===== src/rtl/axi_read_arbiter.sv =====
// Two-requester AXI4 read-channel arbiter (IFU = requester 0, LSU = requester 1).
// One whole read transaction (AR handshake through last R beat) owns the
// downstream port at a time. A sticky flag records burst-length and ID errors.
module axi_read_arbiter #(
    parameter int         ROUND_ROBIN = 1,
    parameter logic [3:0] ID0         = 4'h0,
    parameter logic [3:0] ID1         = 4'h1
) (
    input  logic        clock,
    input  logic        reset,
    input  logic        m0_arvalid,
    output logic        m0_arready,
    input  logic [31:0] m0_araddr,
    input  logic [7:0]  m0_arlen,
    input  logic [2:0]  m0_arsize,
    output logic        m0_rvalid,
    input  logic        m0_rready,
    output logic [31:0] m0_rdata,
    output logic [1:0]  m0_rresp,
    output logic        m0_rlast,
    input  logic        m1_arvalid,
    output logic        m1_arready,
    input  logic [31:0] m1_araddr,
    input  logic [7:0]  m1_arlen,
    input  logic [2:0]  m1_arsize,
    output logic        m1_rvalid,
    input  logic        m1_rready,
    output logic [31:0] m1_rdata,
    output logic [1:0]  m1_rresp,
    output logic        m1_rlast,
    output logic        s_arvalid,
    input  logic        s_arready,
    output logic [31:0] s_araddr,
    output logic [7:0]  s_arlen,
    output logic [2:0]  s_arsize,
    output logic [1:0]  s_arburst,
    output logic [3:0]  s_arid,
    input  logic        s_rvalid,
    output logic        s_rready,
    input  logic [31:0] s_rdata,
    input  logic [1:0]  s_rresp,
    input  logic        s_rlast,
    input  logic [3:0]  s_rid,
    output logic        err_burst
);

    localparam logic [1:0] ST_IDLE = 2'd0;
    localparam logic [1:0] ST_ADDR = 2'd1;
    localparam logic [1:0] ST_DATA = 2'd2;

    logic [1:0]  state_q, state_d;
    logic        owner_q, owner_d;
    logic        last_grant_q, last_grant_d;
    logic        err_burst_q, err_burst_d;
    logic [7:0]  beat_cnt_q, beat_cnt_d;
    logic [31:0] addr_q, addr_d;
    logic [7:0]  len_q, len_d;
    logic [2:0]  size_q, size_d;

    logic        any_req;
    logic        winner;
    logic        grant_en;
    logic        in_data;
    logic        owner_rready;
    logic [3:0]  owner_id;
    logic        r_hs;

    // Winner selection: on a tie, round-robin favours the requester not granted last.
    always_comb begin
        any_req = m0_arvalid | m1_arvalid;
        winner  = 1'b0;
        if (m0_arvalid && m1_arvalid) begin
            winner = (ROUND_ROBIN != 0) ? ~last_grant_q : 1'b1;
        end else begin
            winner = m1_arvalid;
        end
    end

    // Handshake and pass-through outputs; R path is combinational to the owner.
    always_comb begin
        grant_en     = (state_q == ST_IDLE) && any_req;
        in_data      = (state_q == ST_DATA);
        owner_rready = owner_q ? m1_rready : m0_rready;
        owner_id     = owner_q ? ID1 : ID0;

        m0_arready   = grant_en && !winner;
        m1_arready   = grant_en && winner;

        s_rready     = in_data && owner_rready;
        m0_rvalid    = in_data && !owner_q && s_rvalid;
        m1_rvalid    = in_data && owner_q && s_rvalid;
        m0_rdata     = s_rdata;
        m1_rdata     = s_rdata;
        m0_rresp     = s_rresp;
        m1_rresp     = s_rresp;
        m0_rlast     = s_rlast;
        m1_rlast     = s_rlast;

        s_arvalid    = (state_q == ST_ADDR);
        s_araddr     = addr_q;
        s_arlen      = len_q;
        s_arsize     = size_q;
        s_arburst    = 2'b01;
        s_arid       = owner_id;

        r_hs         = s_rvalid && s_rready;
        err_burst    = err_burst_q;
    end

    // Next-state logic: grant in IDLE, hold AR in ADDR, count and check beats in DATA.
    always_comb begin
        state_d      = state_q;
        owner_d      = owner_q;
        last_grant_d = last_grant_q;
        err_burst_d  = err_burst_q;
        beat_cnt_d   = beat_cnt_q;
        addr_d       = addr_q;
        len_d        = len_q;
        size_d       = size_q;
        case (state_q)
            ST_IDLE: begin
                if (any_req) begin
                    addr_d       = winner ? m1_araddr : m0_araddr;
                    len_d        = winner ? m1_arlen  : m0_arlen;
                    size_d       = winner ? m1_arsize : m0_arsize;
                    owner_d      = winner;
                    last_grant_d = winner;
                    beat_cnt_d   = '0;
                    state_d      = ST_ADDR;
                end
            end
            ST_ADDR: begin
                if (s_arready) begin
                    state_d = ST_DATA;
                end
            end
            ST_DATA: begin
                if (r_hs) begin
                    beat_cnt_d = beat_cnt_q + 8'd1;
                    if ((s_rlast && (beat_cnt_q != len_q)) ||
                        (!s_rlast && (beat_cnt_q == len_q)) ||
                        (s_rid != owner_id)) begin
                        err_burst_d = 1'b1;
                    end
                    if (s_rlast) begin
                        state_d = ST_IDLE;
                    end
                end
            end
            default: state_d = ST_IDLE;
        endcase
    end

    // State registers with synchronous active-high reset.
    always_ff @(posedge clock) begin
        if (reset) begin
            state_q      <= ST_IDLE;
            owner_q      <= 1'b0;
            last_grant_q <= 1'b1;
            err_burst_q  <= 1'b0;
            beat_cnt_q   <= '0;
            addr_q       <= '0;
            len_q        <= '0;
            size_q       <= '0;
        end else begin
            state_q      <= state_d;
            owner_q      <= owner_d;
            last_grant_q <= last_grant_d;
            err_burst_q  <= err_burst_d;
            beat_cnt_q   <= beat_cnt_d;
            addr_q       <= addr_d;
            len_q        <= len_d;
            size_q       <= size_d;
        end
    end

endmodule


===== config.mk =====
export PLATFORM = asap7
export DESIGN_NAME = axi_read_arbiter
export DESIGN_NICKNAME = d
export VERILOG_FILES = /design/src/rtl/axi_read_arbiter.sv
export SDC_FILE = /design/constraint.sdc
export NUM_CORES = 1
export LEC_CHECK = 0
export CORE_UTILIZATION = 40
export CORNER = TC
export CTS_CLUSTER_SIZE = 14
export DETAILED_ROUTE_END_ITERATION = 10
export DONT_BUFFER_PORTS = 1
export PLACE_DENSITY = 0.66
export SLEW_MARGIN = 5
export SYNTH_ARGS = -nofsm -noshare
export SYNTH_HDL_FRONTEND = slang
export SYNTH_SLANG_ARGS = --single-unit

===== constraint.sdc =====
# times in ps, capacitances in fF
create_clock -name clock -period 256 [get_ports clock]
set_clock_uncertainty 5 [all_clocks]
set_input_delay 12.8 -clock clock [delete_from_list [all_inputs] [get_ports clock]]
set_output_delay 12.8 -clock clock [all_outputs]
set_load 10 [all_outputs]

==> summary.md, run 1 <==
| Metric | Value |
|---|---|
| Status | `finished clean` |
| Startpoint Class | `flop` |
| Total GRT Usage | `7.893%` |
| Number of max-cap violations | `0` |
| Placer Congestion | `0.5467` |
| Fin area | `60.24 um^2` |
| Largest family of logic cells by synthesized area | `compound AO/OA/AOI/OAI gates` |
| Xor and xnor fraction of the mapped netlist area | `3.737%` |
| Post-synthesis simple-gate area fraction | `16.15%` |
| Cts bufs inserted | `5` |
| Ys flop type | `DFFHQNx1` |
| Reg2reg setup slack | `3 ps` |
| Slew Limit Headroom | `61.24%` |
| Seq/Total Area, Yosys | `34.59%` |
| Port Buffer Count | `0` |
| Share of layout cells above drive strength 1 | `54.92%` |
| Routed Antenna Nets | `0` |
| Worst-path cell chain | `OA211x2, BUFx3, NOR2x1, OA21x2` |
| Crit path largest cell delay | `62 ps` |
| Worst path top cell family by delay | `compound AO/OA/AOI/OAI gates` |
| Ys async rst share | `0%` |
| CP Buf/Inv Count | `1` |
| Synth warnings | `1` |
| Largest net degree at the start of global routing | `41` |
| Slowest-stage cell, CP | `DFFHQNx1` |
| Critical R2R Capture | `s_araddr[8]` |
| Final Hold Fails | `0` |
| Post-DP Area | `43.86 um^2` |
| Area growth, synth to finish | `27.61%` |
| Starting density of the core | `41.51%` |
| Vias per Instance | `6.438` |
| Critical R2R Launch | `state_q[1]` |
| Peak supply drop | `5.508 mV` |
| Final core utilization | `52.97%` |
| Setup violations, final | `0` |
| CP arrival | `296 ps` |
| Global-route wire length before repair | `1.679 mm` |
| Final #Nets | `671` |
| Kind of end point of the critical path | `flop` |
| Pre-antenna DRT Iters | `4` |
| Kind of critical path | `reg2reg` |
| Compound-Gate Fraction of Synth Area | `25.23%` |
| Hold Path Stages | `4` |
| Syn_area_per_cell | `0.1169 um^2` |
| Pwr Density | `12280 nW/um^2` |
| Worst EP required | `299 ps` |
| Post-synth cell types | `30` |
| CTS tree | `built` |
| Core Region | `113.7 um^2` |
| DR vias | `3972` |
| Total wire length | `1.296 mm` |
| Static Leak | `0.05076 uW` |
| Die footprint | `165.5 um^2` |
| Crit-path max FO | `26` |
| Sink Count | `56` |
| WL per Instance | `2.100 um` |
| DRC violations left | `0` |
| Aggregate global routing overflow | `0` |
| Seq cells post-synth | `56` |
| Synth Cell Area | `47.21 um^2` |
| Die Y | `12.86 um` |
| Skew-Pair Late Insertion Delay | `60 ps` |
| Hold crit path type | `in2reg` |
| Diodes inserted | `0` |
| Clock Tree Buf Depth | `2` |
| Gate Count Post-Synth | `404` |
| Chip width | `12.86 um` |
| Worst reg-to-reg path cell count | `4` |
| Clock transition at path regs | `34 ps` |
| WHS Endpoint | `s_arlen[3]` |
| Fmax | `3.959 GHz` |
| Final Max Tran Viols | `0` |
| Final Cycle Share | `98.66%` |
| CTS Root Cell | `BUFx4` |
| Critical Path Start | `state_q[1]` |
| Worst slew pin tran | `124.0 ps` |
| Initial DRC count | `48` |
| Io pins | `259` |
| Vias in the first global route | `3491` |
| Adder-cell share of the synthesized area | `0%` |
| Row count | `39` |
| Post-route minimum period | `252.6 ps` |
| RSZ-0062 raised after global routing | `true` |
| Hpwl dp | `713 um` |
| H-Tree Depth | `2` |
| Hold Crit Start | `m0_arlen[3]` |
[worst max-delay path by stage]
stage	end	slack [ps]	cells after the start
2_1_floorplan	s_araddr[10]	14	5
3_3_place_gp	s_arsize[1]	-0.4	5
3_5_place_dp	s_araddr[1]	-6	5
4_1_cts	m0_arready	-2	4
5_1_grt	m0_arready	-6	4
6_report	s_araddr[8]	3	4
[kinds of logic after synthesis]
| kind of cell | count (synthesis) |
|---|---|
| buffers and inverters | 150 |
| AO/OA/AOI/OAI | 103 |
| AND/OR/NAND/NOR | 82 |
| flip-flops | 56 |
| XOR/XNOR | 11 |
| other | 2 |
[layout by cell type, fill, tap and decap left out, drive strengths merged]
cell | netlist | layout
OA211 | 1 | 1
NOR3 | 2 | 2
TIEHI | 1 | 1
AND2 | 8 | 8
AND4 | 1 | 1
OR4 | 2 | 2
OR2 | 1 | 1
NAND3 | 2 | 2
INV | 56 | 57
OAI21 | 1 | 1
OR5 | 2 | 2
NOR2 | 50 | 52
AO22 | 43 | 43
XOR2 | 8 | 8
OR3 | 5 | 5
DFFHQN | 56 | 56
NAND2 | 3 | 3
TIELO | 1 | 4
XNOR2 | 3 | 3
AOI221 | 1 | 1
AO21 | 7 | 7
BUF | 94 | 223
OA21 | 46 | 46
AOI21 | 3 | 3
AND3 | 6 | 6
AOI211 | 1 | 1
[per-stage QoR]
step                      total power, uW  hold slack [ps]  cells  TNS (ps)  setup slack [ps]
after floorplan                     616.1            17.22    407         0             13.68
after CTS                           712.3           -28.63    517    -1.855            -1.855
after detailed placement            545.7            3.830    404    -180.9            -6.408
after global placement              544.8            3.726    404   -0.3952           -0.3952
after global routing                760.4          0.01886    617    -24.56            -5.811
final                               739.6           0.9570    617         0             3.420
[timing repair]
| item | 4_1_cts | 5_1_grt |
|---|---|---|
| setup buffers | 2 | 2 |
| endpoints found under the hold margin | 54 | 45 |
| setup endpoints to repair | 45 | 25 |
| pin swaps | 1 | 4 |
| hold buffers | 101 | 98 |
| resized for setup | 6 | 5 |
| cloned | 2 | 0 |
[flip-flops by register name (all words and copies together), names as in the netlist]
name	flops
err_burst	1
beat_cnt_q	8
s_arlen	8
last_grant_q	1
state_q	2
owner_q	1
s_araddr	32
s_arsize	3
[synth_stat cells (all sizes together), types with 2 or more instances]
library cell	number	area share [%]
AND2	8	1.5
AND3	6	1.1
AO21	7	1.3
AO22	43	12
AOI21	3	0.74
BUF	94	15
DFFHQN	56	35
INV	56	5.3
NAND2	3	0.56
NAND3	2	0.68
NOR2	50	9.4
NOR3	2	0.68
OA21	46	9.9
OR3	5	0.93
OR4	2	0.43
OR5	2	0.49
XNOR2	3	1.0
XOR2	8	2.7
[layer usage]
layer / GRT usage, % / up-vias / wire (um) / share of wire (%)
M7: 0 / - / 0 / 0
M6: 0.7610 / 0 / 8 / 0.62
M5: 3.268 / 40 / 102 / 7.9
M4: 4.084 / 158 / 162 / 13
M3: 15.53 / 329 / 603 / 47
M2: 15.44 / 1944 / 420 / 32
M1: - / 1501 / - / -
[power breakdown]
part	switching [uW]	leakage [uW]	total [uW]	internal [uW]
logic	181	0.0372	291	110
registers	19.0	0.0126	311	292
clock network	80.6	0.00105	138	57.5
total	280	0.0508	740	459
[worst register-to-register path: stages (launching register included)]
cell	delay [ps]
DFFHQNx1	62
OA211x2	54
BUFx3	47
NOR2x1	46
OA21x2	28
[cell type report]
| cell class | count | area (um^2) |
|---|---|---|
| Clock inverter | 1 | 0.07290 |
| Sequential cell | 56 | 16.33 |
| Clock buffer | 7 | 0.7873 |
| Inverter | 56 | 2.508 |
| Tap cell | 78 | 2.274 |
| Tie cell | 5 | 0.2187 |
| Timing Repair Buffer | 216 | 16.23 |
| Multi-Input combinational cell | 198 | 21.83 |
| Fill cell | 489 | 53.48 |
(Power assumes the default switching activity.)
==> inputs of run 2 (changes only) <==
- CORE_UTILIZATION: 40 -> 44
- PLACE_DENSITY: 0.66 -> 0.7
- clock period: 256 -> 300 ps (I/O delays scaled with it)
==> run 2 against run 1 <==
Against the previous run:
- the flow now finishes with violations (negative hold slack)
- die area shrank 7.7%
- largest cell class unchanged
- worst setup slack gained 3.6 ps
- via count fell by 0.63%
- clock-buffer cell count stayed put
- design area fell by 0.94%
- sequential cell count unchanged
==> summary.md, run 2 (same netlist as run 1, synthesis figures left out) <==
| Metric | Value |
|---|---|
| Hpwl dp | `697.4 um (-2.2%)` |
| Hold slack | `-14.06 ps (-15.02 ps)` |
| CTS resizes | `0 (-6)` |
| Worst-path cell chain | `OA211x2, INVx2, NOR2x1, AO22x1, BUFx2, OA21x2` |
| Hold Path Stages | `3 (-1)` |
| Die Y | `12.36 um (-3.9%)` |
| CP arrival | `344 ps (+48 ps)` |
| Slew Limit Headroom | `57.53% (-3.7 points)` |
| Clock Tree Buf Depth | `2 (unchanged)` |
| Io pins | `259 (unchanged)` |
| Worst reg-to-reg path cell count | `6 (+2)` |
| Kind of end point of the critical path | `flop` |
| Crit path largest cell delay | `68 ps (+6 ps)` |
| Grt M3 use | `16.17% (+0.64 points)` |
| Final Hold Fails | `8 (+8)` |
| Startpoint Class | `flop` |
| Vias per Instance | `6.428 (-0.14%)` |
| Seq pwr share | `40.4% (-1.6 points)` |
| Starting density of the core | `44.61% (+3.1 points)` |
| Reg2reg setup slack | `7 ps (+4 ps)` |
| Largest net degree at the start of global routing | `47 (+15%)` |
| Vias in the first global route | `3472 (-0.54%)` |
| Critical R2R Capture | `s_arlen[3]` |
| Critical Path Start | `state_q[1]` |
| Placer Congestion | `0.5298 (-3.1%)` |
| Setup violations, final | `0 (unchanged)` |
| CTS tree | `built` |
| Commonest non-fill, non-tap cells in the layout | `BUFx2 (210), DFFHQNx1 (56), INVx1 (54)` |
| Final core utilization | `56.39% (+3.4 points)` |
| Static Leak | `0.05052 uW (-0.48%)` |
| Failing checks | `negative hold slack` |
| Initial DRC count | `53 (+10%)` |
| Kind of critical path | `reg2reg` |
| Worst path depth | `6 (+2)` |
| Worst path top cell family by delay | `compound AO/OA/AOI/OAI gates` |
| Most used routing layer | `M3` |
| Total power | `655.8 uW (-11%)` |
| Total GRT Usage | `8.447% (+0.55 points)` |
| Sink Count | `56 (unchanged)` |
| Slowest-stage cell, CP | `NOR2x1` |
| Fmax | `3.414 GHz (-14%)` |
| Final Max Tran Viols | `0 (unchanged)` |
| Critical R2R Launch | `state_q[1]` |
| Chip width | `12.36 um (-3.9%)` |
| Share of layout cells above drive strength 1 | `54.46% (-0.46 points)` |
| Diodes inserted | `0 (unchanged)` |
| Die footprint | `152.7 um^2 (-7.7%)` |
| Pre-antenna DRT Iters | `4 (unchanged)` |
| DRC violations left | `0 (unchanged)` |
| H-Tree Depth | `2 (unchanged)` |
| Area growth, synth to finish | `26.41%` |
| CP Buf/Inv Count | `2 (+1)` |
| Routed Antenna Nets | `0 (unchanged)` |
| GR M4 Demand/Resource | `5.159% (+1.1 points)` |
| Worst EP required | `351 ps (+51 ps)` |
| WL per Instance | `2.068 um (-1.5%)` |
| Comb pwr share | `38.8% (-0.5 points)` |
| Cts bufs inserted | `5 (unchanged)` |
| Crit-path max FO | `22 (-15%)` |
| Number of max-cap violations | `0 (unchanged)` |
| Skew-Pair Late Insertion Delay | `62 ps (+2 ps)` |
| M2 Resource Use GR | `15.72% (+0.28 points)` |
| Final #Nets | `670 (-0.15%)` |
| Peak supply drop | `4.004 mV (-27%)` |
| Clock transition at path regs | `55 ps (+21 ps)` |
| Clk pwr share | `20.8% (+2.1 points)` |
| Post-route minimum period | `292.9 ps (+40.36 ps)` |
| Final Cycle Share | `97.65% (-1.0 points)` |
| Max FFs per register | `32 (unchanged)` |
| Core Region | `105.8 um^2 (-6.9%)` |
| NetSw | `242.9 uW (-13%)` |
| Hold crit path type | `in2reg` |
| Setup TNS | `0 ps (unchanged)` |
| WHS Endpoint | `s_araddr[19]` |
| Global-route wire length before repair | `1.641 mm (-2.3%)` |
| Port Buffer Count | `0 (unchanged)` |
| Status | `finished with violations` |
| Most common cell after layout, fill and taps aside | `BUFx2` |
| Worst slew pin tran | `135.9 ps (+11.87 ps)` |
| Aggregate global routing overflow | `0 (unchanged)` |
| DR vias | `3947 (-0.63%)` |
| Switching Share | `37.03% (-0.85 points)` |
| Hold Crit Start | `m0_araddr[19]` |
| Design internal power | `412.9 uW (-10%)` |
| Pwr Density | `10990 nW/um^2 (-10%)` |
| CTS Root Cell | `BUFx2` |
| Total wire length | `1.270 mm (-2.0%)` |
| Row count | `38 (-2.6%)` |
-- run 2: layout make-up --
class | instances | area, um^2
Timing Repair Buffer | 215 | 15.88
Sequential cell | 56 | 16.33
Clock inverter | 1 | 0.07290
Fill cell | 461 | 46.15
Clock buffer | 7 | 1.006
Inverter | 56 | 2.479
Tap cell | 76 | 2.216
Multi-Input combinational cell | 198 | 21.48
Tie cell | 5 | 0.2187
-- run 2: worst min-delay path: cells and delay by family --
kind                   cells  cell delay [ps]
AO/OA/AOI/OAI              2               43
buffers and inverters      1               15
-- run 2: timing repair --
item                       CTS  global route
setup endpoints to repair    1             7
hold endpoints to repair    56            43
pin swaps                    1             1
setup buffers                1             1
hold buffers               101           104
gates cloned                 2             0
-- run 2: worst max-delay path by stage --
stage | slack [ps] | endpoint
3_5_place_dp | 28 | s_araddr[17]
3_3_place_gp | 30 | s_araddr[21]
5_1_grt | -0.3 | s_arlen[6]
4_1_cts | 7 | m0_arready
2_1_floorplan | 58 | s_araddr[10]
6_report | 7 | s_arlen[3]
-- run 2: per-stage QoR --
| stage | cell area [um^2] | std cells | worst slack [ps] |
|---|---|---|---|
| after CTS | 52.01 | 509 | 7.294 |
| after floorplan | 47.34 | 407 | 57.68 |
| after global placement | 43.30 | 397 | 30.23 |
| after detailed placement | 43.30 | 397 | 27.88 |
| after global routing | 59.68 | 614 | -0.3443 |
| final | 59.68 | 614 | 7.061 |
-- run 2: power groups by stage --
stage	logic, uW	clock network, uW	registers (uW)
floorplan	253	0	273
global placement	188	0	275
detailed placement	188	0	275
CTS	227	140	265
global route	263	144	266
finish	254	137	265
-- run 2: metal layers --
metal	up-vias	wire length [um]
M1	1499	-
M2	1939	419
M3	306	591
M4	176	160
M5	27	93
M6	0	5
M7	-	0
